File: src/rtl/fir_input_feeder.sv
// Sample FIFO and issue sequencer in front of the 64-tap FIR core; one sample in flight at a time.
// Optional WAIT watchdog enabled by defining FEEDER_TIMEOUT_EN.
module fir_input_feeder #(
    parameter int unsigned InputWidth    = 16,
    parameter int unsigned FifoDepth     = 8,
    parameter int unsigned TimeoutCycles = 256
) (
    input  logic                         clk,
    input  logic                         rst,
    input  logic                         s_valid,
    output logic                         s_ready,
    input  logic [InputWidth-1:0]        s_data,
    output logic                         fir_inputValid,
    output logic [InputWidth-1:0]        fir_input,
    input  logic                         fir_outputValid,
    output logic                         busy,
    output logic [$clog2(FifoDepth):0]   fifo_count,
    output logic                         timeout_err
);

    localparam int unsigned PtrW = $clog2(FifoDepth);
    localparam int unsigned CntW = PtrW + 1;

    typedef enum logic [1:0] {
        IDLE  = 2'd0,
        ISSUE = 2'd1,
        WAIT  = 2'd2
    } state_t;

    state_t                state_q, state_d;
    logic [PtrW-1:0]       wr_ptr_q, wr_ptr_d;
    logic [PtrW-1:0]       rd_ptr_q, rd_ptr_d;
    logic [CntW-1:0]       count_q, count_d;
    logic [InputWidth-1:0] fir_input_q, fir_input_d;
    logic [InputWidth-1:0] mem_q [FifoDepth];

    logic push;
    logic pop;
    logic fifo_nonempty;
    logic timeout_hit;

    assign fifo_nonempty = (count_q != '0);
    assign s_ready       = (count_q != CntW'(FifoDepth));
    assign push          = s_valid && s_ready;
    assign fifo_count    = count_q;
    assign fir_input     = fir_input_q;

`ifdef FEEDER_TIMEOUT_EN
    localparam int unsigned ToW = $clog2(TimeoutCycles) + 1;

    logic [ToW-1:0] wait_cnt_q, wait_cnt_d;
    logic           timeout_err_q, timeout_err_d;

    // Counter sits at zero outside WAIT, so it is already cleared on entry.
    assign timeout_hit   = (state_q == WAIT) && !fir_outputValid
                           && (wait_cnt_q == ToW'(TimeoutCycles - 1));
    assign wait_cnt_d    = (state_q == WAIT) ? wait_cnt_q + 1'b1 : '0;
    assign timeout_err_d = timeout_err_q || timeout_hit;
    assign timeout_err   = timeout_err_q;

    always_ff @(posedge clk) begin
        if (rst) begin
            wait_cnt_q    <= '0;
            timeout_err_q <= 1'b0;
        end else begin
            wait_cnt_q    <= wait_cnt_d;
            timeout_err_q <= timeout_err_d;
        end
    end
`else
    logic unused_timeout_cfg;

    assign unused_timeout_cfg = (TimeoutCycles == 0);
    assign timeout_hit        = 1'b0;
    assign timeout_err        = 1'b0;
`endif

    // State register
    always_ff @(posedge clk) begin
        if (rst) begin
            state_q <= IDLE;
        end else begin
            state_q <= state_d;
        end
    end

    // Next-state and pop decision
    always_comb begin
        state_d = state_q;
        pop     = 1'b0;
        unique case (state_q)
            IDLE: begin
                if (fifo_nonempty) begin
                    state_d = ISSUE;
                    pop     = 1'b1;
                end
            end
            ISSUE: begin
                state_d = WAIT;
            end
            WAIT: begin
                if (fir_outputValid) begin
                    if (fifo_nonempty) begin
                        state_d = ISSUE;
                        pop     = 1'b1;
                    end else begin
                        state_d = IDLE;
                    end
                end else if (timeout_hit) begin
                    state_d = IDLE;
                end
            end
            default: begin
                state_d = IDLE;
            end
        endcase
    end

    // Outputs decoded from the registered state
    always_comb begin
        fir_inputValid = (state_q == ISSUE);
        busy           = (state_q != IDLE);
    end

    always_comb begin
        wr_ptr_d    = push ? wr_ptr_q + 1'b1 : wr_ptr_q;
        rd_ptr_d    = pop  ? rd_ptr_q + 1'b1 : rd_ptr_q;
        fir_input_d = pop  ? mem_q[rd_ptr_q] : fir_input_q;
        count_d     = count_q;
        unique case ({push, pop})
            2'b10:   count_d = count_q + 1'b1;
            2'b01:   count_d = count_q - 1'b1;
            default: count_d = count_q;
        endcase
    end

    always_ff @(posedge clk) begin
        if (rst) begin
            wr_ptr_q    <= '0;
            rd_ptr_q    <= '0;
            count_q     <= '0;
            fir_input_q <= '0;
        end else begin
            wr_ptr_q    <= wr_ptr_d;
            rd_ptr_q    <= rd_ptr_d;
            count_q     <= count_d;
            fir_input_q <= fir_input_d;
        end
    end

    always_ff @(posedge clk) begin
        if (push) begin
            mem_q[wr_ptr_q] <= s_data;
        end
    end

endmodule
File: config.mk
export PLATFORM = ihp-sg13g2
export DESIGN_NAME = fir_input_feeder
export DESIGN_NICKNAME = d
export VERILOG_FILES = /design/src/rtl/fir_input_feeder.sv
export SDC_FILE = /design/constraint.sdc
export NUM_CORES = 1
export LEC_CHECK = 0
export ABC_CLOCK_PERIOD_IN_PS = 1100
export BUFFER_PORTS_ARGS = -buffer_cell sg13g2_buf_2
export CAP_MARGIN = 20
export CORE_MARGIN = 20
export CORE_UTILIZATION = 48
export CTS_BUF_LIST = sg13g2_buf_8
export CTS_CLUSTER_SIZE = 7
export DETAILED_ROUTE_END_ITERATION = 8
export GPL_TIMING_DRIVEN = 0
export PLACE_DENSITY = 0.7
export SYNTH_ARGS = -nofsm -noshare
export SYNTH_HDL_FRONTEND = slang
export SYNTH_SLANG_ARGS = --single-unit
File: constraint.sdc
create_clock -name clk -period 1.1 [get_ports clk]
set_clock_uncertainty 0.05 [all_clocks]
set_input_delay 0.055 -clock clk [delete_from_list [all_inputs] [get_ports clk]]
set_output_delay 0.055 -clock clk [all_outputs]
set_load 0.05 [all_outputs]
File: ihp-sg13g2_excerpts/config.mk
# Some lines of ihp-sg13g2/config.mk
# The design's config.mk overrides what is set with ?=.
export DONT_USE_CELLS += \
sg13g2_lgcp_1 \
sg13g2_sighold \
sg13g2_slgcp_1 \
sg13g2_dfrbp_2
export CORE_MARGIN ?= 17.5
export PLACE_DENSITY ?= 0.65
export MIN_ROUTING_LAYER    ?= Metal2
export MAX_ROUTING_LAYER    ?= Metal5
File: ihp-sg13g2_excerpts/tech.lef
# Some lines of ihp-sg13g2/lef/sg13g2_tech.lef
LAYER Metal1
  TYPE ROUTING ;
  DIRECTION HORIZONTAL ;
  PITCH 0.42 ;
  WIDTH 0.16 ;
END Metal1
LAYER Metal2
  TYPE ROUTING ;
  DIRECTION VERTICAL ;
  PITCH 0.48 ;
  WIDTH 0.20 ;
END Metal2
LAYER Metal3
  TYPE ROUTING ;
  DIRECTION HORIZONTAL ;
  PITCH 0.42 ;
  WIDTH 0.20 ;
END Metal3
LAYER Metal4
  TYPE ROUTING ;
  DIRECTION VERTICAL ;
  PITCH 0.48 ;
  WIDTH 0.20 ;
END Metal4
LAYER Metal5
  TYPE ROUTING ;
  DIRECTION HORIZONTAL ;
  PITCH 0.42 ;
  WIDTH 0.20 ;
END Metal5
# Some lines of ihp-sg13g2/lef/sg13g2_stdcell.lef
SITE CoreSite
  CLASS CORE ;
  SIZE 0.48 BY 3.78 ;
END CoreSite
File: ihp-sg13g2_excerpts/setRC.tcl
# Some lines of ihp-sg13g2/setRC.tcl
# kohm/um and pF/um, for estimates until the routed wires are extracted.
set_layer_rc -layer Metal2 -resistance 2.53519E-03 -capacitance 1.69121E-04
set_layer_rc -layer Metal3 -resistance 1.54329E-03 -capacitance 1.82832E-04
set_layer_rc -layer Metal4 -resistance 6.31424E-04 -capacitance 1.66454E-04
set_layer_rc -layer Metal5 -resistance 6.84051E-04 -capacitance 8.57431E-05
set_wire_rc -signal -resistance 2.07259E-03 -capacitance 1.73072E-04
set_wire_rc -clock -resistance 2.48603E-03 -capacitance 1.44812E-04
File: ihp-sg13g2_excerpts/cells.lib
/* Excerpt of the cell library that the flow read, with its values unchanged. It holds, for a
   selection of cell families, the type with the most instances after synthesis of run 1. It also
   covers part of the worst setup path after layout of run 1. Delay tables are given for some arcs
   of that path, cut to the rows and columns near its slews and loads. Of an arc's conditions, only
   those that set its delay on the path are kept. Everything else is left out. */
/* ihp-sg13g2/lib/sg13g2_stdcell_typ_1p20V_25C.lib */
library (sg13g2_stdcell_typ_1p20V_25C) {
  delay_model : table_lookup;
  capacitive_load_unit (1,pf);
  leakage_power_unit : "1pW";
  time_unit : "1ns";
  voltage_unit : "1V";
  input_threshold_pct_fall : 50;
  input_threshold_pct_rise : 50;
  nom_temperature : 25;
  nom_voltage : 1.2;
  output_threshold_pct_fall : 50;
  output_threshold_pct_rise : 50;
  slew_lower_threshold_pct_fall : 20;
  slew_lower_threshold_pct_rise : 20;
  slew_upper_threshold_pct_fall : 80;
  slew_upper_threshold_pct_rise : 80;
  operating_conditions (sg13g2_stdcell_typ_1p20V_25C) {
    process : 1;
    temperature : 25;
    voltage : 1.2;
  }
  lu_table_template (TIMING_DELAY_7x7ds1) {
    variable_1 : input_net_transition;
    variable_2 : total_output_net_capacitance;
  }
  cell (sg13g2_a21oi_1) {
    area : 9.072;
    cell_leakage_power : 114.477;
    pin (Y) {
      direction : "output";
      function : "!((A1*A2)+B1)";
      max_capacitance : 0.3;
    }
    pin (A1) {
      direction : "input";
      capacitance : 0.00301392;
    }
    pin (A2) {
      direction : "input";
      capacitance : 0.00304949;
    }
    pin (B1) {
      direction : "input";
      capacitance : 0.00287829;
    }
  }
  cell (sg13g2_buf_16) {
    area : 45.36;
    pin (X) {
      direction : "output";
      function : "A";
      max_capacitance : 4.8;
      timing () {
        related_pin : "A";
        timing_sense : positive_unate;
        timing_type : combinational;
        cell_rise (TIMING_DELAY_7x7ds1) {
          index_1 ("0.0186, 0.0966");
          index_2 ("0.001, 0.3744, 0.624");
          values ( \
            "0.0559696, 0.129942, 0.174003", \
            "0.09361, 0.168776, 0.212744" \
          );
        }
      }
    }
    pin (A) {
      direction : "input";
      capacitance : 0.0170499;
    }
  }
  cell (sg13g2_buf_4) {
    area : 14.5152;
    pin (X) {
      direction : "output";
      function : "A";
      max_capacitance : 1.2;
      timing () {
        related_pin : "A";
        timing_sense : positive_unate;
        timing_type : combinational;
        cell_rise (TIMING_DELAY_7x7ds1) {
          index_1 ("0.0966, 0.174");
          index_2 ("0.001, 0.0936");
          values ( \
            "0.112562, 0.189354", \
            "0.142069, 0.221334" \
          );
        }
      }
    }
    pin (A) {
      direction : "input";
      capacitance : 0.00370215;
    }
  }
  cell (sg13g2_dfrbpq_1) {
    area : 48.9888;
    cell_leakage_power : 510.516;
    pin (Q) {
      direction : "output";
      function : "IQ";
      max_capacitance : 0.3;
    }
    pin (CLK) {
      direction : "input";
      capacitance : 0.00276968;
    }
    pin (D) {
      direction : "input";
      capacitance : 0.00141962;
    }
    pin (RESET_B) {
      direction : "input";
      capacitance : 0.00508666;
    }
    ff (IQ,IQN) {
      clear : "RESET_B'";
      clocked_on : "CLK";
      next_state : "D";
    }
  }
  cell (sg13g2_dfrbpq_2) {
    area : 50.8032;
    pin (Q) {
      direction : "output";
      function : "IQ";
      max_capacitance : 0.6;
      timing () {
        related_pin : "CLK";
        timing_sense : non_unate;
        timing_type : rising_edge;
        cell_rise (TIMING_DELAY_7x7ds1) {
          index_1 ("0.0186, 0.0966, 0.174");
          index_2 ("0.001, 0.0468, 0.078");
          values ( \
            "0.167479, 0.239245, 0.282804", \
            "0.205028, 0.276785, 0.320311", \
            "0.230715, 0.302456, 0.345941" \
          );
        }
      }
    }
    pin (CLK) {
      direction : "input";
      capacitance : 0.00277906;
    }
    pin (D) {
      direction : "input";
      capacitance : 0.00142328;
    }
    pin (RESET_B) {
      direction : "input";
      capacitance : 0.00513072;
    }
    ff (IQ,IQN) {
      clear : "RESET_B'";
      clocked_on : "CLK";
      next_state : "D";
    }
  }
  cell (sg13g2_mux2_1) {
    area : 18.144;
    cell_leakage_power : 246.339;
    pin (X) {
      direction : "output";
      function : "(!S*A0)+(S*A1)";
      max_capacitance : 0.3;
      timing () {
        related_pin : "S";
        timing_sense : negative_unate;
        timing_type : combinational;
        when : "(A0 * !A1)";
        cell_fall (TIMING_DELAY_7x7ds1) {
          index_1 ("0.0186, 0.0966, 0.174");
          index_2 ("0.001, 0.0234");
          values ( \
            "0.138607, 0.204684", \
            "0.171992, 0.237997", \
            "0.193266, 0.259153" \
          );
        }
      }
    }
    pin (A0) {
      direction : "input";
      capacitance : 0.00278055;
    }
    pin (A1) {
      direction : "input";
      capacitance : 0.00288461;
    }
    pin (S) {
      direction : "input";
      capacitance : 0.00505031;
    }
  }
  cell (sg13g2_nand2b_1) {
    area : 9.072;
    pin (Y) {
      direction : "output";
      function : "!(!A_N*B)";
      max_capacitance : 0.3;
      timing () {
        related_pin : "A_N";
        timing_sense : positive_unate;
        timing_type : combinational;
        cell_rise (TIMING_DELAY_7x7ds1) {
          index_1 ("0.0186, 0.0966");
          index_2 ("0.001, 0.0234");
          values ( \
            "0.0520899, 0.117563", \
            "0.0854411, 0.151485" \
          );
        }
      }
    }
    pin (A_N) {
      direction : "input";
      capacitance : 0.00224218;
    }
    pin (B) {
      direction : "input";
      capacitance : 0.00302537;
    }
  }
  cell (sg13g2_nor4_2) {
    area : 21.7728;
    pin (Y) {
      direction : "output";
      function : "!(A+B+C+D)";
      max_capacitance : 0.6;
      timing () {
        related_pin : "D";
        timing_sense : negative_unate;
        timing_type : combinational;
        cell_rise (TIMING_DELAY_7x7ds1) {
          index_1 ("0.0186, 0.0966");
          index_2 ("0.001, 0.0468");
          values ( \
            "0.0622659, 0.339914", \
            "0.0865372, 0.365531" \
          );
        }
      }
    }
    pin (A) {
      direction : "input";
      capacitance : 0.00575888;
    }
    pin (B) {
      direction : "input";
      capacitance : 0.00571716;
    }
    pin (C) {
      direction : "input";
      capacitance : 0.00567206;
    }
    pin (D) {
      direction : "input";
      capacitance : 0.00553397;
    }
  }
  cell (sg13g2_o21ai_1) {
    area : 9.072;
    pin (Y) {
      direction : "output";
      function : "!((A1+A2)*B1)";
      max_capacitance : 0.3;
      timing () {
        related_pin : "A1";
        timing_sense : negative_unate;
        timing_type : combinational;
        cell_fall (TIMING_DELAY_7x7ds1) {
          index_1 ("0.0186, 0.0966");
          index_2 ("0.001, 0.0234, 0.039");
          values ( \
            "0.0463427, 0.141384, 0.206096", \
            "0.0732122, 0.176555, 0.241735" \
          );
        }
      }
    }
    pin (A1) {
      direction : "input";
      capacitance : 0.00337155;
    }
    pin (A2) {
      direction : "input";
      capacitance : 0.0033406;
    }
    pin (B1) {
      direction : "input";
      capacitance : 0.00320963;
    }
  }
}
## After elaboration in Yosys (flattened, before gate mapping)

Memories as Yosys holds them, arrays and structs flattened. A register that Yosys moved wholly into a read port is not among the register bits.
Index checks and enable logic that the tools add are counted.

- Add/subtract/negate cells: 4
- Eq/ne operators: 7
- Muxes and demuxes: 10
- Reductions and logical operators: 6

Operators with widths:

| operator | count |
|---|---|
| $pmux 4 s2 | 1 |
| $add 3x1->3 const B | 2 |
| $pmux 2 s3 | 1 |
| $mux 1 | 5 |
| $add 4x1->4 const B | 1 |
| $eq 2x1->1 const B | 2 |
| $eq 2x2->1 const B | 2 |
| $mux 2 | 2 |
| $ne 2x2->1 const B | 2 |
| $ne 4x4->1 const B | 1 |
| $reduce_bool 2->1 | 2 |
| $reduce_bool 4->1 | 1 |
| $sub 4x1->4 const B | 1 |
| $logic_not 2->1 | 1 |
| $pmux 1 s2 | 1 |
| $reduce_and 2->1 | 1 |
| $logic_and 1x1->1 | 1 |

- Register bits after elaboration: 12
- Memory bits (writable): 128
- Input bits: 20
- Output and inout port bits: 24
- Logic and storage cells: 32
- Memories: 1

Memory list:

| memory | depth | bits a word | rd ports | clocked after Yosys merged registers in | write ports | RTL line | RTL |
|---|---|---|---|---|---|---|---|
| mem_q | 8 | 16 | 1 | 1 | 1 | 35 | `logic [InputWidth-1:0] mem_q [FifoDepth];` |

## Depth between registers and ports, before layout

Gate-level depths: netlist of run 1.

- Depth in word-level cells: 6
- Gate-level depth with buffers: 7

## Least setup slack after synthesis of run 1

OpenSTA, ideal clock, no wires.

- Path type: register -> register
- Start point: reg count_q[1], in the netlist fifo_count[1]
- End point: mem mem_q[0][10]
- Setup time: 0.122 ns
- Arrival time: 1.206 ns
- Path slack: -0.278 ns
- Cell stages (with the launch flop): 8
- Buffers on the path: 3
- Clock period less this slack: 1.378 ns
- Cell sequence: dfrbpq_1 -> buf_8 -> or2_1 -> o21ai_1 -> nor4_1 -> buf_4 -> buf_8 -> mux2_1

- Longest elaborated chain between the ends: 4

Ends and longest elaborated chain:

| what | RTL line | RTL |
|---|---|---|
| start, declared | 33 | `logic [CntW-1:0] count_q, count_d;` |
| start signal, assigned | 146 | `count_q <= count_d;` |
| $ne 4x4->1 | 43 | `assign s_ready = (count_q != CntW'(FifoDepth));` |
| $logic_and 1x1->1 | 44 | `assign push = s_valid && s_ready;` |
| $mux 1 | 152 | `if (push) begin` |
| $mux 1 (implied by the code) | 153 | `mem_q[wr_ptr_q] <= s_data;` |
| end, declared | 35 |  |

No other way between the ends.

## Worst setup path after layout of run 1

- Start point: reg count_q[0], in the netlist fifo_count[0]
- End point: mem mem_q[0][14]

Same word-level chain as after synthesis.

## Use of the excerpt's cells after synthesis of run 1

Cells by type:

| cell | count | area of all instances (um^2) |
|---|---|---|
| dfrbpq_1 | 156 | 7642.3 |
| mux2_1 | 128 | 2322.4 |
| a21oi_1 | 41 | 372.0 |
| o21ai_1 | 23 | 208.7 |
| buf_4 | 12 | 174.2 |
| nand2b_1 | 2 | 18.1 |
| other types (25) | 159 | 2431.3 |
| all cells | 521 | 13168.9 |

## Cell delays on the worst setup path of the routed design of run 1

Loads are pin plus wire capacitance. Wire resistance can move a delay away from a plain table lookup.

- Path type: register -> register
- Launch clock arrival: 0.3043 ns

Arcs:

| cell | pins | edge in and out | wire delay to the input (ns) | input transition (ns) | fanout | output load (pF) | arc delay (ns) | arrival at the output (ns) |
|---|---|---|---|---|---|---|---|---|
| dfrbpq_2 | CLK->Q | rise->rise | 0.0000 | 0.0292 | 3 | 0.0146 | 0.1938 | 0.4981 |
| nand2b_1 | A_N->Y | rise->rise | 0.0002 | 0.0429 | 2 | 0.0094 | 0.0871 | 0.5855 |
| o21ai_1 | A1->Y | rise->fall | 0.0001 | 0.0559 | 1 | 0.0114 | 0.1052 | 0.6908 |
| buf_8 | A->X | fall->fall | 0.0001 | 0.1014 | 5 | 0.0277 | 0.1112 | 0.8021 |
| buf_1 | A->X | fall->fall | 0.0005 | 0.0281 | 1 | 0.0084 | 0.0749 | 0.8774 |
| nor4_2 | D->Y | fall->rise | 0.0002 | 0.0351 | 1 | 0.0074 | 0.1064 | 0.9840 |
| buf_4 | A->X | rise->rise | 0.0001 | 0.1320 | 2 | 0.0418 | 0.1602 | 1.1442 |
| buf_16 | A->X | rise->rise | 0.0005 | 0.0597 | 2 | 0.0398 | 0.0835 | 1.2282 |
| buf_16 | A->X | rise->rise | 0.0004 | 0.0253 | 8 | 0.0892 | 0.0761 | 1.3047 |
| mux2_1 | S->X | rise->fall | 0.0012 | 0.0350 | 1 | 0.0049 | 0.1571 | 1.4630 |

- Arrival time: 1.4630 ns
- Data required time: 1.2376 ns
- Path slack: -0.2254 ns

==> results.md, run 1 <==
* Core Util, Final at 66.96%
* Post-DP Area at 14,850 sq um
* Worst setup path class: reg -> reg
* Unique masters post-synth at 31
* First-pass GRT wire length at 39,330 microns
* N_diodes at 0
* Iter 0 DRT Violations at approximately 200
* Min cycle time layout at 1325 ps
* Placed cell count at 726
* Vias in the first global route at 5,262
* Post-layout worst setup margin at -225.4 ps
* Worst EP arrival at about 1500 ps
* DRC at 0
* Max cap viols at 0
* Critical Path Max Stage Delay at 190 ps
* Status: finished with violations
* Nets at 860
* Crit. End Element: flop
* Num ports at 44
* Hold Slack at about 21 ps
* Clock transition at path regs at roughly 30 ps
* Critical-path cell list: nand2b_1 > o21ai_1 > buf_8 > buf_1 > nor4_2 > buf_4 > buf_16 > buf_16 > mux2_1
* Hold WC Path Type: in -> reg
* Post-DP HPWL at 17,990 microns
* 1st-pass router iterations at 4
* Finished Layout Cells at between 800 and 900
* Multi-input combinational cell area at 4995 sq um
* Maximum achievable frequency at 754.5 MHz
* IO buf count at 25
* Largest net degree at the start of global routing at 17
* Clock latency on the worst-skew pair at around 310 ps
* Clock Root Buffer: buf_8
* Max-fanout violation count at 1
* H-tree levels at 5
* GRT Residual Overflow at 0
* Slowest CP cell: dfrbpq_2
* FILL cells at 1,158
* Synth-to-layout area growth at 36.47%
* Overall die height at around 210 microns
* Final worst-path cycle share at 120.5%
* Failing checks: max-fanout violations, negative setup slack
* Final Hold Viols at 0
* Post-synthesis sequential area ratio at about 58%
* Die outline width at about 210 microns
* Worst-margin pin slew at 281.2 ps
* Worst VDD drop at 5584 uV
* CTS sink count at 156
* FF+latch area at 7655 sq um
* Post-DR wirelength/cell at 31.63 microns
* Commonest non-fill, non-tap cell in the layout: tiehi
* Routed vias at 4,919
* CP Max Fanout at 8
* Number of synthesized register bits at 156
* Final setup violation count at about 150
* Starting Density at 49.07%
* Total track usage at 8.508%
* Bufs on Longest Clock Path at 3
* Unrepaired setup endpoints after global routing: yes
* Initial antenna violation count at 0
* PwrDens at 947.5 nW/um^2
* Gpl congestion at 0.4785
* CTS tree: built
* CTS Buf Count at 49
* Syn Inst Count at 521
* Final instance area at approximately 18,000 sq um
* Share of layout cells above drive strength 1 at 21.71%
* Core box area at roughly 27,000 sq um
* Vias per cell at between 5 and 6
* DIE AREA at 42,290 sq um
* Syn Area/Cell at 25.28 sq um
* CP dominant cell by count: buf_16
* WP data required at 1240 ps
* # Taps at 0
* Max transition margin at 88.78%
* Final Slew Violations at 0
* Post-Route WL at 26,670 microns
* Most frequent cells in the layout: tiehi (156), dfrbpq_1 (149), mux2_1 (128), buf_8 (76), buf_1 (49)
* Synth warnings at 1
* Synth Cell Area at 13,170 sq um
* CP startpoint kind: flop
* Post-DRT Antenna Nets at 0
* # rows at 43
* Leak pwr at ~720 nW
-- logic make-up after synthesis --
| logic type | after synthesis | synth area share (%) |
|---|---|---|
| compound gates | 70 | 5.029 |
| simple gates | 65 | 4.505 |
| mux | 160 | 26.89 |
| other cells | 2 | 0.1102 |
| flops | 156 | 58.03 |
| buf+inv | 64 | 4.988 |
| xor+xnor | 4 | 0.4409 |
-- path summary, 6_finish.rpt --
| check | cells past startpoint | from | slack, ps | endpoint |
|---|---|---|---|---|
| max reg2reg | 9 | fifo_count[0]$_SDFFE_PP0P_ | -230 | mem_q[0][14]$_DFFE_PP_ |
| min | 2 | s_data[8] | 20 | mem_q[4][8]$_DFFE_PP_ |
| min reg2reg | 1 | mem_q[6][8]$_DFFE_PP_ | 260 | mem_q[6][8]$_DFFE_PP_ |
| max | 9 | fifo_count[0]$_SDFFE_PP0P_ | -230 | mem_q[0][14]$_DFFE_PP_ |
-- registers in the layout, indices dropped and copies added (netlist names) --
signal	count
mem_q	128
rd_ptr_q	3
fifo_count	4
fir_input	16
wr_ptr_q	3
state_q	2
-- cells in the mapped netlist --
cell | count | area, sq um
a21o_1 | 1 | 12.70
a21oi_1 | 41 | 372.0
a21oi_2 | 1 | 14.52
a221oi_1 | 3 | 43.55
a22oi_1 | 1 | 10.85
and2_1 | 17 | 154.2
and4_1 | 1 | 14.52
buf_1 | 30 | 217.7
buf_2 | 10 | 90.72
buf_4 | 12 | 174.2
buf_8 | 6 | 141.5
dfrbpq_1 | 156 | 7642
inv_1 | 6 | 32.66
mux2_1 | 128 | 2322
mux4_1 | 32 | 1219
nand2_1 | 7 | 50.80
nand2b_1 | 2 | 18.14
nand3_1 | 6 | 54.43
nand3b_1 | 2 | 25.40
nor2_1 | 11 | 79.83
nor2b_1 | 3 | 27.22
nor3_1 | 1 | 9.072
nor4_1 | 8 | 87.09
o21ai_1 | 23 | 208.7
or2_1 | 5 | 45.36
or3_1 | 1 | 12.70
or4_1 | 1 | 14.52
tiehi | 1 | 7.258
tielo | 1 | 7.258
xnor2_1 | 3 | 43.55
xor2_1 | 1 | 14.52
-- power breakdown --
part / internal [W] / switching [W]
sequential: 0.00915 / 0.000390
combinational: 0.00140 / 0.00105
clock: 0.00327 / 0.00176
-- through the flow --
step	setup TNS, ps	power (W)	setup WS (ps)
2_1_floorplan	-15100	0.01101	-167.5
3_3_place_gp	-23010	0.01147	-392.9
3_5_place_dp	-51820	0.01162	-761.9
4_1_cts	-19410	0.01701	-207.0
5_1_grt	-31190	0.01754	-276.2
6_report	-22830	0.01703	-225.4
-- timing repair --
action / 4_1_cts / 5_1_grt
gates resized for setup: 142 / 18
endpoints found under the hold margin: 98 / 8
hold buffers: 17 / 1
pin swaps: 13 / 13
setup buffers: 40 / 15
endpoints found under the setup margin: 151 / 154
-- final cells by class --
cell class                 instances  share of cell area [%]
clock buffer                      49                   6.431
tie                              157                   6.340
timing repair buffer             118                   11.14
multi-input combinational        299                   27.79
clock inverter                     5                  0.1514
buffer                            53                   5.351
sequential                       156                   42.59
inverter                           6                  0.2019
-- critical path: cells and delay by family (launching register included) --
family                 cells  cell delay [ps]
DFF                        1              190
buffers and inverters      5              500
and+or+nand+nor            2              200
muxes                      1              160
AOI/OAI and AO/OA          1              110
-- routing by layer --
metal | part of all wire, % | global-route usage [%] | up-vias | wire length [microns]
Metal1 | - | - | 2531 | -
Metal2 | 55 | 21.48 | 2297 | 14550
Metal3 | 43 | 13.23 | 91 | 11390
Metal4 | 2.7 | 0.3082 | 0 | 730
Metal5 | 0 | 0 | - | 0
(Power assumes the default switching activity.)
==> run 2: changes to the inputs <==
- ABC_CLOCK_PERIOD_IN_PS: 1100 -> 1650
- CAP_MARGIN: 20 -> unset
- PLACE_DENSITY: 0.7 -> 0.68
- SLEW_MARGIN: unset -> 20
- clock period: 1.1 -> 1.65 ns (I/O delays scaled with it)
==> results.md, run 2 (synthesis results as in run 1) <==
* R2R cell count at 8 (-1)
* DRC at 0 (unchanged)
* Multi-input combinational cell area at 4866 sq um (-2.6%)
* FF+latch area at 7642 sq um (-0.17%)
* Post-DRT Antenna Nets at 0 (unchanged)
* WL Metal3 at 10,920 microns (-4.1%)
* Worst EP arrival at 1720 ps (+260 ps)
* Overall die height at 205.6 microns (unchanged)
* GRT Residual Overflow at 0 (unchanged)
* Synth-to-layout area growth at 22.16%
* # Taps at 0 (unchanged)
* CP Max Fanout at 8 (unchanged)
* Largest net degree at the start of global routing at 17 (unchanged)
* Post-DP Area at 14,700 sq um (-0.98%)
* Most frequent cells in the layout: dfrbpq_1 (156), tiehi (156), mux2_1 (128), buf_8 (55), buf_1 (46)
* Post-DP HPWL at 17,860 microns (-0.72%)
* Vias in the first global route at 4,969 (-5.6%)
* Critical Path Max Stage Delay at 210 ps (+20 ps)
* Critical path depth at 8 (-1)
* Slowest CP cell: nor4_1
* Bufs on Longest Clock Path at 3 (unchanged)
* Final Slew Violations at 0 (unchanged)
* H-tree levels at 5 (unchanged)
* Final worst-path cycle share at 96.01% (-24 points)
* Metal4 wire len at 438 microns (-40%)
* 1st-pass router iterations at 4 (unchanged)
* Max FFs per register at 128 (unchanged)
* Worst hold stages at 2 (unchanged)
* Hold WC Path Type: in -> reg
* Vias per cell at 6.016 (+3.1%)
* Failing checks: max-fanout violations
* Max cap viols at 0 (unchanged)
* Worst setup path class: reg -> reg
* Nets at 808 (-6.0%)
* Die outline width at 205.6 microns (unchanged)
* Initial antenna violation count at 0 (unchanged)
* Maximum achievable frequency at 631.2 MHz (-16%)
* Total track usage at 7.970% (-0.54 points)
* Clock Root Buffer: buf_8
* Max-fanout violation count at 1 (unchanged)
* Worst VDD drop at 13,520 uV (+140%)
* Final instance area at 16,090 sq um (-10%)
* Min cycle time layout at 1584 ps (+258.8 ps)
* Hold Slack at 17.82 ps (-3.274 ps)
* Crit. End Element: flop
* Post-Route WL at 24,640 microns (-7.6%)
* WP data required at 1790 ps (+550 ps)
* N_diodes at 0 (unchanged)
* Clock transition at path regs at 30 ps (about the same)
* Max transition margin at 84.31% (-4.5 points)
* Cell family with most CP delay: buffers and inverters
* IO buf count at 25 (unchanged)
* Critical-path cell list: buf_8 > or2_1 > o21ai_1 > nor4_1 > buf_4 > buf_8 > buf_4 > mux2_1
* Unrepaired setup endpoints after global routing: no
* Biggest register: mem_q
* Detailed-routing wirelength on Metal2 at 13,270 microns (-8.8%)
* PwrDens at 686.2 nW/um^2 (-28%)
* Crit path buffers/inverters at 4 (-1)
* # rows at 43 (unchanged)
* Core box area at 26,840 sq um (unchanged)
* Final Hold Viols at 0 (unchanged)
* CTS tree: built
* Num ports at 44 (unchanged)
* Leak pwr at 785.4 nW (+8.9%)
* First-pass GRT wire length at 36,730 microns (-6.6%)
* Clock latency on the worst-skew pair at 310 ps (about the same)
* CP startpoint kind: flop
* Starting Density at 49.07% (unchanged)
* DIE AREA at 42,290 sq um (unchanged)
* CTS sink count at 156 (unchanged)
* Gpl congestion at 0.4828 (+0.90%)
* CTS Buf Count at 49 (unchanged)
* Worst-margin pin slew at 393.4 ps (+112.2 ps)
* Iter 0 DRT Violations at 244 (+23%)
* Routed vias at 4,753 (-3.4%)
* Post-DR wirelength/cell at 31.19 microns (-1.4%)
* Share of layout cells above drive strength 1 at 14.68% (-7.0 points)
* FILL cells at 1,307 (+13%)
* Final setup violation count at 0 (-100%)
* Status: finished with violations
==> run 2: cell count changes in the layout (fill, tap and decap cells not counted), sizes merged <==
cell | before | now
inv | 11 | 10
dlygate4sd3 | 18 | 8
buf | 202 | 160
==> run 2: metal layers <==
layer | GRT usage (%) | up-vias | share of wire [%]
Metal1 | - | 2422 | -
Metal4 | 0 | 4 | 1.8
Metal2 | 19.74 | 2232 | 54
Metal5 | 0 | - | 0.037
Metal3 | 12.91 | 95 | 44
==> run 2: area by class of cell <==
cell class / count / share of cell area (%)
clock inverter: 4 / 0.1353
clock buffer: 49 / 7.185
tie: 157 / 7.083
multi-input combinational: 299 / 30.25
timing repair buffer: 61 / 3.722
buffer: 58 / 3.914
sequential: 156 / 47.51
inverter: 6 / 0.2030
==> run 2: power by group <==
part           switching, W  internal, W
Sequential         0.000247      0.00610
Combinational      0.000626     0.000729
Clock               0.00116      0.00218
Total               0.00203      0.00901
==> run 2: timing repair <==
action,CTS,global route
setup endpoints to repair,60,50
gates resized for setup,9,8
hold buffers,3,5
setup buffers,0,3
endpoints found under the hold margin,6,18
==> run 2: worst paths after layout <==
path / startpoint / end / slack [ps]
max: fifo_count[1]$_SDFFE_PP0P_ / mem_q[6][9]$_DFFE_PP_ / 70
max reg2reg: fifo_count[1]$_SDFFE_PP0P_ / mem_q[6][9]$_DFFE_PP_ / 70
min reg2reg: mem_q[3][7]$_DFFE_PP_ / mem_q[3][7]$_DFFE_PP_ / 260
min: s_data[7] / mem_q[3][7]$_DFFE_PP_ / 20
==> run 2: metrics by stage <==
step / cells / setup slack, ps / power (W) / setup TNS [ps] / util [%]
2_1_floorplan: 676 / 272.0 / 0.007331 / 0 / -
3_3_place_gp: 701 / 274.6 / 0.007621 / 0 / 54.10
3_5_place_dp: 726 / -123.0 / 0.007714 / -2510 / 54.78
4_1_cts: 782 / 9.915 / 0.01105 / 0 / 59.41
5_1_grt: 790 / 2.527 / 0.01139 / 0 / 59.94
6_report: 790 / 65.75 / 0.01104 / 0 / 59.94
